**src/rtl/dsp_seq_pkg.sv**
```systemverilog
// Shared constants, FSM states and pipeline tag type for the DSP48A1 MAC sequencer.
package dsp_seq_pkg;

    localparam logic [7:0] OPMODE_FIRST = 8'h01;
    localparam logic [7:0] OPMODE_ACC   = 8'h09;
    localparam logic [7:0] OPMODE_IDLE  = 8'h00;

    typedef enum logic [1:0] {
        IDLE,
        ISSUE,
        DRAIN,
        RESULT
    } state_t;

    typedef struct packed {
        logic live;
        logic first;
        logic last;
    } tag_t;

    localparam tag_t TAG_NONE = '{live: 1'b0, first: 1'b0, last: 1'b0};

    // The first product of a job must ignore whatever P still holds from before.
    function automatic logic [7:0] tag_opmode(input tag_t t);
        logic [7:0] mode;
        mode = OPMODE_IDLE;
        if (t.live) begin
            mode = t.first ? OPMODE_FIRST : OPMODE_ACC;
        end
        return mode;
    endfunction

endpackage

```
**src/rtl/dsp_tag_pipe.sv**
```systemverilog
// Tag delay line that shadows the slice's A/B/M pipeline; position 0 is the incoming tag.
module dsp_tag_pipe
    import dsp_seq_pkg::*;
#(
    parameter int DEPTH   = 2,
    parameter int OPM_TAP = 1
) (
    input  logic clk,
    input  logic rst_n,
    input  tag_t tag_in,
    output tag_t p_tag,
    output tag_t opm_tag
);

    generate
        if (DEPTH == 0) begin : g_comb
            logic unused_clk_rst;
            assign unused_clk_rst = clk ^ rst_n;
            assign p_tag          = tag_in;
            assign opm_tag        = tag_in;
        end else begin : g_reg
            // sr[k] holds the tag pushed k+1 cycles ago
            tag_t sr [DEPTH];

            always_ff @(posedge clk) begin
                if (!rst_n) begin
                    for (int k = 0; k < DEPTH; k++) begin
                        sr[k] <= TAG_NONE;
                    end
                end else begin
                    sr[0] <= tag_in;
                    for (int k = 1; k < DEPTH; k++) begin
                        sr[k] <= sr[k-1];
                    end
                end
            end

            assign p_tag = sr[DEPTH-1];

            if (OPM_TAP == 0) begin : g_opm_comb
                assign opm_tag = tag_in;
            end else begin : g_opm_reg
                assign opm_tag = sr[OPM_TAP-1];
            end
        end
    endgenerate

endmodule

```
**src/rtl/dsp_mac_sequencer.sv**
```systemverilog
// Job-level controller running one DSP48A1 slice as a dot-product MAC engine.
// Each accepted pair carries a tag down a delay line so OPMODE and CEP meet the product.
module dsp_mac_sequencer
    import dsp_seq_pkg::*;
#(
    parameter int PIPE_IN   = 1,
    parameter int MREG      = 1,
    parameter int OPMODEREG = 1,
    parameter int LEN_W     = 8
) (
    input  logic             clk,
    input  logic             rst_n,
    input  logic             cmd_valid,
    output logic             cmd_ready,
    input  logic [LEN_W-1:0] cmd_len,
    input  logic             op_valid,
    output logic             op_ready,
    input  logic [17:0]      op_a,
    input  logic [17:0]      op_b,
    output logic [17:0]      dsp_a,
    output logic [17:0]      dsp_b,
    output logic             dsp_cea,
    output logic             dsp_ceb,
    output logic             dsp_cem,
    output logic             dsp_ceopmode,
    output logic             dsp_cep,
    output logic [7:0]       dsp_opmode,
    input  logic [47:0]      dsp_p,
    output logic             res_valid,
    input  logic             res_ready,
    output logic [47:0]      res_data
);

    localparam int D       = PIPE_IN + MREG;
    localparam int OPM_TAP = D - OPMODEREG;

    state_t           state;
    logic [LEN_W-1:0] cnt;
    logic [LEN_W-1:0] len_q;
    logic             ce_on;
    logic             cap_pending;
    logic             op_fire;
    tag_t             tag_in;
    tag_t             p_tag;
    tag_t             opm_tag;
    logic             unused_tag_bits;

    assign op_fire = op_valid && op_ready;

    // Cycles without an accepted pair push a dead tag so bubbles stay aligned.
    always_comb begin
        tag_in = TAG_NONE;
        if (op_fire) begin
            tag_in.live  = 1'b1;
            tag_in.first = (cnt == len_q);
            tag_in.last  = (cnt == LEN_W'(1));
        end
    end

    dsp_tag_pipe #(
        .DEPTH   (D),
        .OPM_TAP (OPM_TAP)
    ) u_tag_pipe (
        .clk     (clk),
        .rst_n   (rst_n),
        .tag_in  (tag_in),
        .p_tag   (p_tag),
        .opm_tag (opm_tag)
    );

    assign dsp_a           = op_a;
    assign dsp_b           = op_b;
    assign dsp_cea         = ce_on;
    assign dsp_ceb         = ce_on;
    assign dsp_cem         = ce_on;
    assign dsp_ceopmode    = ce_on;
    assign dsp_cep         = p_tag.live;
    assign dsp_opmode      = tag_opmode(opm_tag);
    assign unused_tag_bits = p_tag.first ^ opm_tag.last;

    // cap_pending marks the cycle after the last product entered P, when P is final.
    always_ff @(posedge clk) begin
        if (!rst_n) begin
            state       <= IDLE;
            cmd_ready   <= 1'b0;
            op_ready    <= 1'b0;
            res_valid   <= 1'b0;
            res_data    <= '0;
            cnt         <= '0;
            len_q       <= '0;
            cap_pending <= 1'b0;
            ce_on       <= 1'b0;
        end else begin
            ce_on       <= 1'b1;
            cap_pending <= p_tag.live && p_tag.last;
            case (state)
                IDLE: begin
                    cmd_ready <= 1'b1;
                    if (cmd_valid && cmd_ready) begin
                        cmd_ready <= 1'b0;
                        cnt       <= cmd_len;
                        len_q     <= cmd_len;
                        if (cmd_len == '0) begin
                            res_data  <= '0;
                            res_valid <= 1'b1;
                            state     <= RESULT;
                        end else begin
                            op_ready <= 1'b1;
                            state    <= ISSUE;
                        end
                    end
                end
                ISSUE: begin
                    if (op_fire) begin
                        cnt <= cnt - 1'b1;
                        if (cnt == LEN_W'(1)) begin
                            op_ready <= 1'b0;
                            state    <= DRAIN;
                        end
                    end
                end
                DRAIN: begin
                    if (cap_pending) begin
                        res_data  <= dsp_p;
                        res_valid <= 1'b1;
                        state     <= RESULT;
                    end
                end
                RESULT: begin
                    if (res_ready) begin
                        res_valid <= 1'b0;
                        cmd_ready <= 1'b1;
                        state     <= IDLE;
                    end
                end
                default: begin
                    state <= IDLE;
                end
            endcase
        end
    end

endmodule
```
**config.mk**
```make
export PLATFORM = asap7
export DESIGN_NAME = dsp_mac_sequencer
export DESIGN_NICKNAME = d
export VERILOG_FILES = /design/src/rtl/dsp_seq_pkg.sv /design/src/rtl/dsp_tag_pipe.sv /design/src/rtl/dsp_mac_sequencer.sv
export SDC_FILE = /design/constraint.sdc
export NUM_CORES = 1
export LEC_CHECK = 0
export CAP_MARGIN = 20
export CORE_MARGIN = 1.2
export CORE_UTILIZATION = 30
export CORNER = BC
export DETAILED_ROUTE_END_ITERATION = 6
export DONT_BUFFER_PORTS = 1
export PLACE_DENSITY_LB_ADDON = 0.2
export SKIP_CTS_REPAIR_TIMING = 1
export SYNTH_ARGS = -nofsm -noshare
export SYNTH_HDL_FRONTEND = slang
export SYNTH_SLANG_ARGS = --single-unit
```
**constraint.sdc**
```tcl
# times in ps, capacitances in fF
create_clock -name clk -period 240 [get_ports clk]
set_input_delay 12 -clock clk [delete_from_list [all_inputs] [get_ports clk]]
set_output_delay 12 -clock clk [all_outputs]
set_load 2 [all_outputs]
```
==> flow_metrics.py, run 1 <==
metrics = {
    "routing": {
        "ant_nets": 0,
        "wl_per_cell_um": 2.097,
        "dr_total_vias": 3489,
        "drt_first_pass_iters": 3,
        "detail_route.iter0.violations": 134,
        "drc": 0,
        "via_per_inst": 6.646,
        "wirelength_mm": 1.101,
    },
    "sta": {
        "clock.fmax_mhz": 4649,
        "relSlewSlack_pct": 47.41,
        "period_needed_ps": 215.1,
        "fin_skew_ps": 3.505,
        "fin_tns_setup_ps": 0,
        "whs_ps": -27.92,
        "maxSlewViolCount": 0,
        "fin_ws_ps": 24.90,
        "setup_viol": 0,
        "worst_pin_slew_ps": 168.3,
        "rsz0062_at_grt": "false",
        "fin_crit_sh_pct": 89.62,
        "finalHoldViolations": 68,
    },
    "floorplanning": {
        "initial_core_util_pct": 30.80,
        "core_area_um2": 156.9,
        "num_rows": 46,
        "die_y_um": 15.09,
        "die_w_um": 15.09,
        "io_pins": 197,
        "dieArea_um2": 227.8,
    },
    "logic_synthesis": {
        "synth_seq_cells": 76,
        "synth_seq_area_share_pct": 45.85,
        "yosysTopAreaCellShare_pct": 45.85,
        "yosys-top-cells-area": "DFFHQNx1, AO32x1, BUFx2",
        "post_synth_num_cell_types": 27,
        "ys.flop_type": "DFFHQNx1",
        "ys_async_sr_fraction_pct": 0,
        "yosys_warnings": 1,
        "synth_largest_area_cell": "DFFHQNx1",
        "synthCells": 374,
        "syn_area_per_cell_um2": 0.1292,
        "syn_area_um2": 48.33,
    },
    "worst_setup_path": {
        "required_ps": 285,
        "endpoint": "res_data[34]",
        "reg2reg_slack_ps": 25,
        "r2r-end": "res_data[34]",
        "cp_data_arrival_time_ps": 260,
        "start_kind": "flip-flop",
        "crit_fanout": 48,
        "r2r_start": "state[1]",
        "setup.worst_path.start": "state[1]",
        "end_kind": "flip-flop",
        "crit_type": "reg2reg",
        "r2r_cells": 6,
    },
    "cts": {
        "cts.sinks": 76,
        "cts_tree": "built",
        "cts.path.max_buffers": 2,
        "cts_buffers": 9,
        "cts_root_buf": "BUFx4",
        "htreeDepth": 3,
        "path_clk_slew_ps": 18,
        "clk_latency_ps": 47,
    },
    "min_path": {
        "whs_path_depth": 1,
        "holdCritPathClass": "in2reg",
    },
    "global_routing": {
        "grt_pass1_wl_mm": 1.519,
        "grt_pass1_vias": 2703,
        "grt_max_degree": 77,
        "use_m4_pct": 3.397,
        "grt.busiest_layer": "M2",
        "grtUsagem3_pct": 9.137,
        "grt_overflow": 0,
        "grt_usage_pct": 5.420,
        "grt_use_m2_pct": 10.76,
    },
    "layout": {
        "nets": 525,
        "final_cell_mix": "BUFx2, DFFHQNx1, INVx1",
        "layout.cells.non_filler": 525,
        "drive_above_1_share_pct": 39.72,
        "mostFrequentLayoutCell": "BUFx2",
        "num_antenna_cells": 0,
        "area.growth.synth_to_final_pct": 14.45,
    },
    "outcome": {
        "violations": "hold timing",
        "outcome": "finished with violations",
    },
    "placement": {
        "dp.cells": 408,
        "routabilityCongestion": 0.5204,
        "io_buffers": 0,
        "place_ws_ps": 42.48,
        "dp_hpwl_um": 746.7,
    },
    "pwr": {
        "power_density_nw_per_um2": 17540,
        "max-vdd-ir-drop_v": 0.003306,
        "p_leak_uw": 0.03419,
    },
    "flow_run": {
        "drv_cap": 0,
    },
}
worst min path at each step:
stage,start,to,slack (ps)
5_1_grt,cmd_len[5],len_q[5],-33
3_3_place_gp,rst_n,dsp_cea,6
3_5_place_dp,rst_n,dsp_cea,6
4_1_cts,rst_n,dsp_cea,-46
2_1_floorplan,rst_n,dsp_cea,3
6_report,cmd_len[3],len_q[3],-28
power by group:
part / switching (uW) / internal (uW) / total (uW)
Clock: 163 / 163 / 327
Sequential: 12.2 / 494 / 507
Combinational: 64.8 / 72.4 / 137
Total: 241 / 730 / 970
stage by stage:
step | power [uW] | utilization, % | hold WS (ps) | area [um^2]
final | 970.4 | 35.25 | -27.92 | 55.32
after global routing | 998.4 | 35.25 | -32.56 | 55.32
after CTS | 953.7 | 30.56 | -46.36 | 47.95
after detailed placement | 635.4 | 29.46 | 6.203 | 46.23
after global placement | 635.9 | 29.46 | 6.342 | 46.23
after floorplan | 659.9 | - | 2.802 | 48.55
synth_stat cells, drive strengths merged (6+ instances only):
cell     n
AND2    15
AND3     9
AO21     9
AO32    50
AOI21    6
BUF     70
DFFHQN  76
INV     68
NAND2   12
OA21     7
OA211   15
OR3      6
XNOR2    8
state kept, by name, summed over array words and instances (netlist names):
register,flops
op_ready,1
res_valid,1
cnt,8
state,2
cmd_ready,1
len_q,8
u_tag_pipe.g_reg.sr,5
dsp_cea,1
res_data,48
cap_pending,1
final cells by class:
cell class | count | area [um^2]
Inverter | 68 | 2.974
Clock buffer | 16 | 1.720
Multi-Input combinational cell | 159 | 17.48
Fill cell | 729 | 101.6
Sequential cell | 76 | 22.16
Tap cell | 92 | 2.683
Tie cell | 6 | 0.2624
Timing Repair Buffer | 108 | 8.034
per-layer routing:
| layer | routed length, um | share of wire, % |
|---|---|---|
| M2 | 385 | 35 |
| M3 | 486 | 44 |
| M4 | 138 | 13 |
| M5 | 87 | 7.9 |
| M6 | 3 | 0.27 |
| M7 | 0 | 0 |
critical path, stage by stage (launching register included):
cell      delay, ps
DFFHQNx1         56
INVx1            13
OR3x1            24
AO221x1          26
AND2x4           29
AO32x1           35
BUFx2            14
kinds of logic after synthesis:
family	count (synthesis)	share of synthesized area, %
buffers and inverters	138	17.89
AOI/OAI and AO/OA	97	23.29
other	1	0.09050
xor gates and xnor gates	8	2.655
and+or+nand+nor	54	10.23
DFF	76	45.85
No activity file was read; power rests on OpenSTA's default activity.
==> run 2, diff against run 1 <==
--- a/config.mk
+++ b/config.mk
@@ -9,6 +9,7 @@
 export CORE_MARGIN = 1.2
 export CORE_UTILIZATION = 30
 export CORNER = BC
+export CTS_BUF_LIST = BUFx8_ASAP7_75t_R
 export DETAILED_ROUTE_END_ITERATION = 6
 export DONT_BUFFER_PORTS = 1
 export PLACE_DENSITY_LB_ADDON = 0.2
==> run 2 against run 1 <==
The flow still finishes with violations (hold timing). Clock power up 22%. Critical path type unchanged. Power is 7.6% higher. Cell count did not move. Largest cell class unchanged. Core utilization increased by 0.36 points. First-iteration DRC count is 14% lower. Worst hold slack better by 8.0 ps. Clock skew decreased by 0.51 ps. Die area is the same. Critical path depth stayed put.
==> flow_metrics.py, run 2 (synthesis gave the netlist of run 1 again) <==
metrics = {
    "flow_run": {
        "drv_cap": 0,
    },
    "layout": {
        "largest_reg_flops": 48,
        "area.growth.synth_to_final_pct": 15.63,
        "drive_above_1_share_pct": 39.03,
        "final_cell_mix": "BUFx2, DFFHQNx1, INVx1",
        "mostFrequentLayoutCell": "BUFx2",
        "nets": 525,
        "top_register": "res_data",
        "num_antenna_cells": 0,
        "top_regs": "res_data x48, cnt x8, len_q x8",
    },
    "global_routing": {
        "grt_pass1_wl_mm": 1.520,
        "grt_max_degree": 77,
        "grt_pass1_vias": 2705,
        "grt_overflow": 0,
        "grt_usage_pct": 5.396,
    },
    "worst_setup_path": {
        "cp_data_arrival_time_ps": 250,
        "crit_type": "reg2reg",
        "required_ps": 277,
        "crit_fanout": 48,
        "end_kind": "flip-flop",
        "start_kind": "flip-flop",
    },
    "cts": {
        "clk_latency_ps": 41,
        "cts_buffers": 9,
        "cts.path.max_buffers": 2,
        "path_clk_slew_ps": 13,
        "htreeDepth": 3,
        "cts_tree": "built",
        "cts_root_buf": "BUFx8",
        "cts.sinks": 76,
    },
    "routing": {
        "wirelength_mm": 1.103,
        "ant_nets": 0,
        "drc": 0,
        "wl_per_cell_um": 2.101,
        "dr_total_vias": 3464,
        "drt_first_pass_iters": 3,
        "detail_route.iter0.violations": 115,
        "via_per_inst": 6.598,
    },
    "sta": {
        "relSlewSlack_pct": 55.54,
        "fin_crit_sh_pct": 88.91,
        "clock.fmax_mhz": 4686,
        "fin_tns_setup_ps": 0,
        "rsz0062_at_grt": "false",
        "whs_ps": -19.89,
        "period_needed_ps": 213.4,
        "worst_pin_slew_ps": 142.3,
        "finalHoldViolations": 63,
        "maxSlewViolCount": 0,
        "fin_skew_ps": 2.997,
        "setup_viol": 0,
    },
    "min_path": {
        "holdCritPathClass": "in2reg",
    },
    "pwr": {
        "p_comb_share_pct": 13.0,
        "power.total_uw": 1045,
        "p_leak_uw": 0.03479,
        "internal_power_uw": 798.4,
        "power_frac_seq_pct": 48.8,
        "swShare_pct": 23.56,
        "clock_power_share_pct": 38.2,
        "max-vdd-ir-drop_v": 0.004028,
        "power_density_nw_per_um2": 18690,
        "netSwitchingPower_uw": 246.1,
    },
    "placement": {
        "dp_hpwl_um": 746.7,
        "io_buffers": 0,
        "routabilityCongestion": 0.5204,
    },
    "floorplanning": {
        "initial_core_util_pct": 30.80,
        "dieArea_um2": 227.8,
        "die_y_um": 15.09,
        "die_w_um": 15.09,
        "num_rows": 46,
        "io_pins": 197,
        "core_area_um2": 156.9,
    },
    "outcome": {
        "outcome": "finished with violations",
        "violations": "hold timing",
    },
}
==> run 2: cell count changes in the layout (fill, tap and decap cells not counted), moves of 3 or more <==
cell    before  now
INVx1       68   71
BUFx8        0   12
BUFx4        9    0
BUFx4f       3    0
BUFx2      104  101
==> run 2: worst paths after layout <==
path,slack (ps),depth (start not counted),startpoint,endpoint
min,-20,1,cmd_len[3],len_q[3]
max,27,6,state[1],res_data[34]
max reg2reg,27,6,state[1],res_data[34]
min reg2reg,33,1,u_tag_pipe.g_reg.sr[0][0],u_tag_pipe.g_reg.sr[0][3]
==> run 2: final cells by class <==
| type | count | area [um^2] |
|---|---|---|
| Tie cell | 6 | 0.2624 |
| Fill cell | 724 | 101.1 |
| Inverter | 68 | 2.974 |
| Clock buffer | 12 | 2.100 |
| Clock inverter | 4 | 0.1895 |
| Multi-Input combinational cell | 159 | 17.48 |
| Timing Repair Buffer | 108 | 8.034 |
| Sequential cell | 76 | 22.16 |
| Tap cell | 92 | 2.683 |
==> run 2: power groups by stage <==
stage / Combinational [uW] / Clock [uW] / Sequential, uW
final: 136 / 399 / 509
after global routing: 142 / 422 / 510
after CTS: 111 / 408 / 510
after detailed placement: 111 / 0 / 524
after global placement: 111 / 0 / 525
after floorplan: 137 / 0 / 523
==> run 2: critical path, stage by stage, from the launching register on <==
cell	delay, ps
DFFHQNx1	54
INVx1	13
OR3x1	24
AO221x1	26
AND2x4	29
AO32x1	35
BUFx2	14
==> run 2: per-stage QoR <==
stage / std cells / setup WS, ps / util (%) / hold WS, ps / area (um^2)
5_1_grt: 525 / 21.66 / 35.61 / -22.67 / 55.89
6_report: 525 / 26.61 / 35.61 / -19.89 / 55.89
4_1_cts: 424 / 47.55 / 30.92 / -38.18 / 48.52
3_3_place_gp: 408 / 44.78 / 29.46 / 6.342 / 46.23
2_1_floorplan: 379 / 41.75 / - / 2.802 / 48.55
3_5_place_dp: 408 / 42.48 / 29.46 / 6.203 / 46.23
==> run 2: per-layer routing <==
layer	vias up	GRT usage [%]	wire length (um)
M1	1343	-	-
M2	1760	10.84	396
M3	221	9.084	479
M4	122	3.761	140
M5	18	3.036	83
M6	0	0.2794	3
M7	-	0	0
==> run 3, diff against run 2 <==
--- a/config.mk
+++ b/config.mk
@@ -16,4 +16,6 @@
 export SKIP_CTS_REPAIR_TIMING = 1
 export SYNTH_ARGS = -nofsm -noshare
 export SYNTH_HDL_FRONTEND = slang
+export SYNTH_HIERARCHICAL = 1
+export SYNTH_MINIMUM_KEEP_SIZE = 0
 export SYNTH_SLANG_ARGS = --single-unit
==> run 3 against run 2 <==
The run still ends with hold timing unresolved. Sequential power about the same. Largest power group unchanged. Design area up 0.55%. Worst hold slack worse by 0.95 ps. Sequential share of layout area down 0.22 points. Clock-buffer cell count down 1.
==> flow_metrics.py, run 3 <==
metrics = {
    "placement": {
        "io_buffers": 0,
        "routabilityCongestion": 0.5598,
        "postPlaceCellArea_um2": 46.57,
        "dp_hpwl_um": 740.9,
        "place_ws_ps": 37.81,
    },
    "worst_setup_path": {
        "start_kind": "flip-flop",
        "end_kind": "flip-flop",
        "cp_data_arrival_time_ps": 253,
        "required_ps": 276,
        "crit_type": "reg2reg",
        "crit_fanout": 48,
    },
    "floorplanning": {
        "die_y_um": 15.17,
        "dieArea_um2": 230.0,
        "core_area_um2": 157.6,
        "num_rows": 46,
        "initial_core_util_pct": 31.02,
        "die_w_um": 15.17,
        "io_pins": 197,
    },
    "outcome": {
        "violations": "hold timing",
        "outcome": "finished with violations",
    },
    "sta": {
        "setup_viol": 0,
        "rsz0062_at_grt": "false",
        "fin_skew_ps": 2.817,
        "maxSlewViolCount": 0,
        "whs_ps": -20.83,
        "finalHoldViolations": 65,
        "fin_tns_setup_ps": 0,
        "worst_pin_slew_ps": 153.4,
        "fin_ws_ps": 23.33,
        "relSlewSlack_pct": 52.05,
        "period_needed_ps": 216.7,
        "fin_crit_sh_pct": 90.28,
        "clock.fmax_mhz": 4615,
    },
    "layout": {
        "nets": 526,
        "top_register": "res_data",
        "top_regs": "res_data x48, cnt x8, len_q x8",
        "largest_reg_flops": 48,
        "fill_cells": 710,
        "drive_above_1_share_pct": 38.25,
        "final_cell_mix": "BUFx2, DFFHQNx1, INVx1",
        "regArea_um2": 22.16,
        "mostFrequentLayoutCell": "BUFx2",
        "multi_input_area_um2": 17.92,
        "final_area_um2": 56.19,
        "utilization_pct": 35.65,
        "num_antenna_cells": 0,
        "area.growth.synth_to_final_pct": 14.94,
    },
    "routing": {
        "dr_total_vias": 3491,
        "wl_m3_um": 468,
        "wirelength_mm": 1.119,
        "via_per_inst": 6.637,
        "detail_route.iter0.violations": 123,
        "drc": 0,
        "ant_nets": 0,
        "wl_per_cell_um": 2.127,
        "m4_length_um": 159,
        "wl_m2_um": 414,
        "drt_first_pass_iters": 3,
    },
    "cts": {
        "clk_latency_ps": 41,
        "cts_buffers": 9,
        "htreeDepth": 3,
        "cts_tree": "built",
        "path_clk_slew_ps": 14,
        "cts.path.max_buffers": 2,
        "cts.sinks": 76,
        "cts_root_buf": "BUFx8",
    },
    "min_path": {
        "holdCritPathClass": "in2reg",
    },
    "global_routing": {
        "grt_pass1_vias": 2748,
        "grt_pass1_wl_mm": 1.483,
        "grt_usage_pct": 5.200,
        "grt_overflow": 0,
        "grt_max_degree": 78,
    },
    "pwr": {
        "internal_power_uw": 787.2,
        "clock_power_share_pct": 37.6,
        "power_frac_seq_pct": 48.6,
        "p_leak_uw": 0.03493,
        "netSwitchingPower_uw": 262.9,
        "swShare_pct": 25.03,
        "power_density_nw_per_um2": 18690,
        "max-vdd-ir-drop_v": 0.003892,
        "p_comb_share_pct": 13.8,
    },
    "logic_synthesis": {
        "synthCells": 377,
        "syn_area_per_cell_um2": 0.1297,
        "yosys_warnings": 33,
        "syn_area_um2": 48.89,
    },
    "flow_run": {
        "drv_cap": 0,
    },
}
==> run 3: power by group through the flow <==
stage	registers (uW)	logic [uW]	clock network, uW
after floorplan	524	143	0
after global placement	525	120	0
after detailed placement	525	119	0
after CTS	510	119	402
after global routing	510	152	417
final	510	145	395
==> run 3: cell type report <==
class	instances	area share, %
Sequential cell	76	39.44
Multi-Input combinational cell	162	31.89
Timing Repair Buffer	107	14.04
Inverter	67	5.371
Tap cell	92	4.774
Clock buffer	11	3.425
Clock inverter	5	0.5968
Tie cell	6	0.4670
==> run 3: path summary, 6_finish.rpt <==
path	start	to	slack (ps)	depth (start not counted)
hold / removal	cmd_len[4]	len_q[4]	-21	1
hold reg to reg	op_ready	op_ready	40	1
setup reg to reg	state[1]	res_data[30]	23	6
setup / recovery	state[1]	res_data[30]	23	6
==> run 3: layer usage <==
metal / part of all wire, % / global-route usage [%]
M7: 0 / 0
M6: 0.27 / 0.2775
M5: 6.5 / 2.883
M4: 14 / 2.973
M3: 42 / 8.523
M2: 37 / 11.36
==> run 3: worst max-delay path, stage by stage, from the launching register on <==
cell and delay [ps]:
DFFHQNx1 39, INVx1 21, OR3x1 28, AO221x1 27, AND2x4 26, AO32x1 37
BUFx2 14
==> run 3: through the flow <==
step	power (uW)	cells
floorplan	667.5	382
global placement	645.0	409
detailed placement	643.8	409
CTS	1032	425
global route	1079	526
finish	1050	526
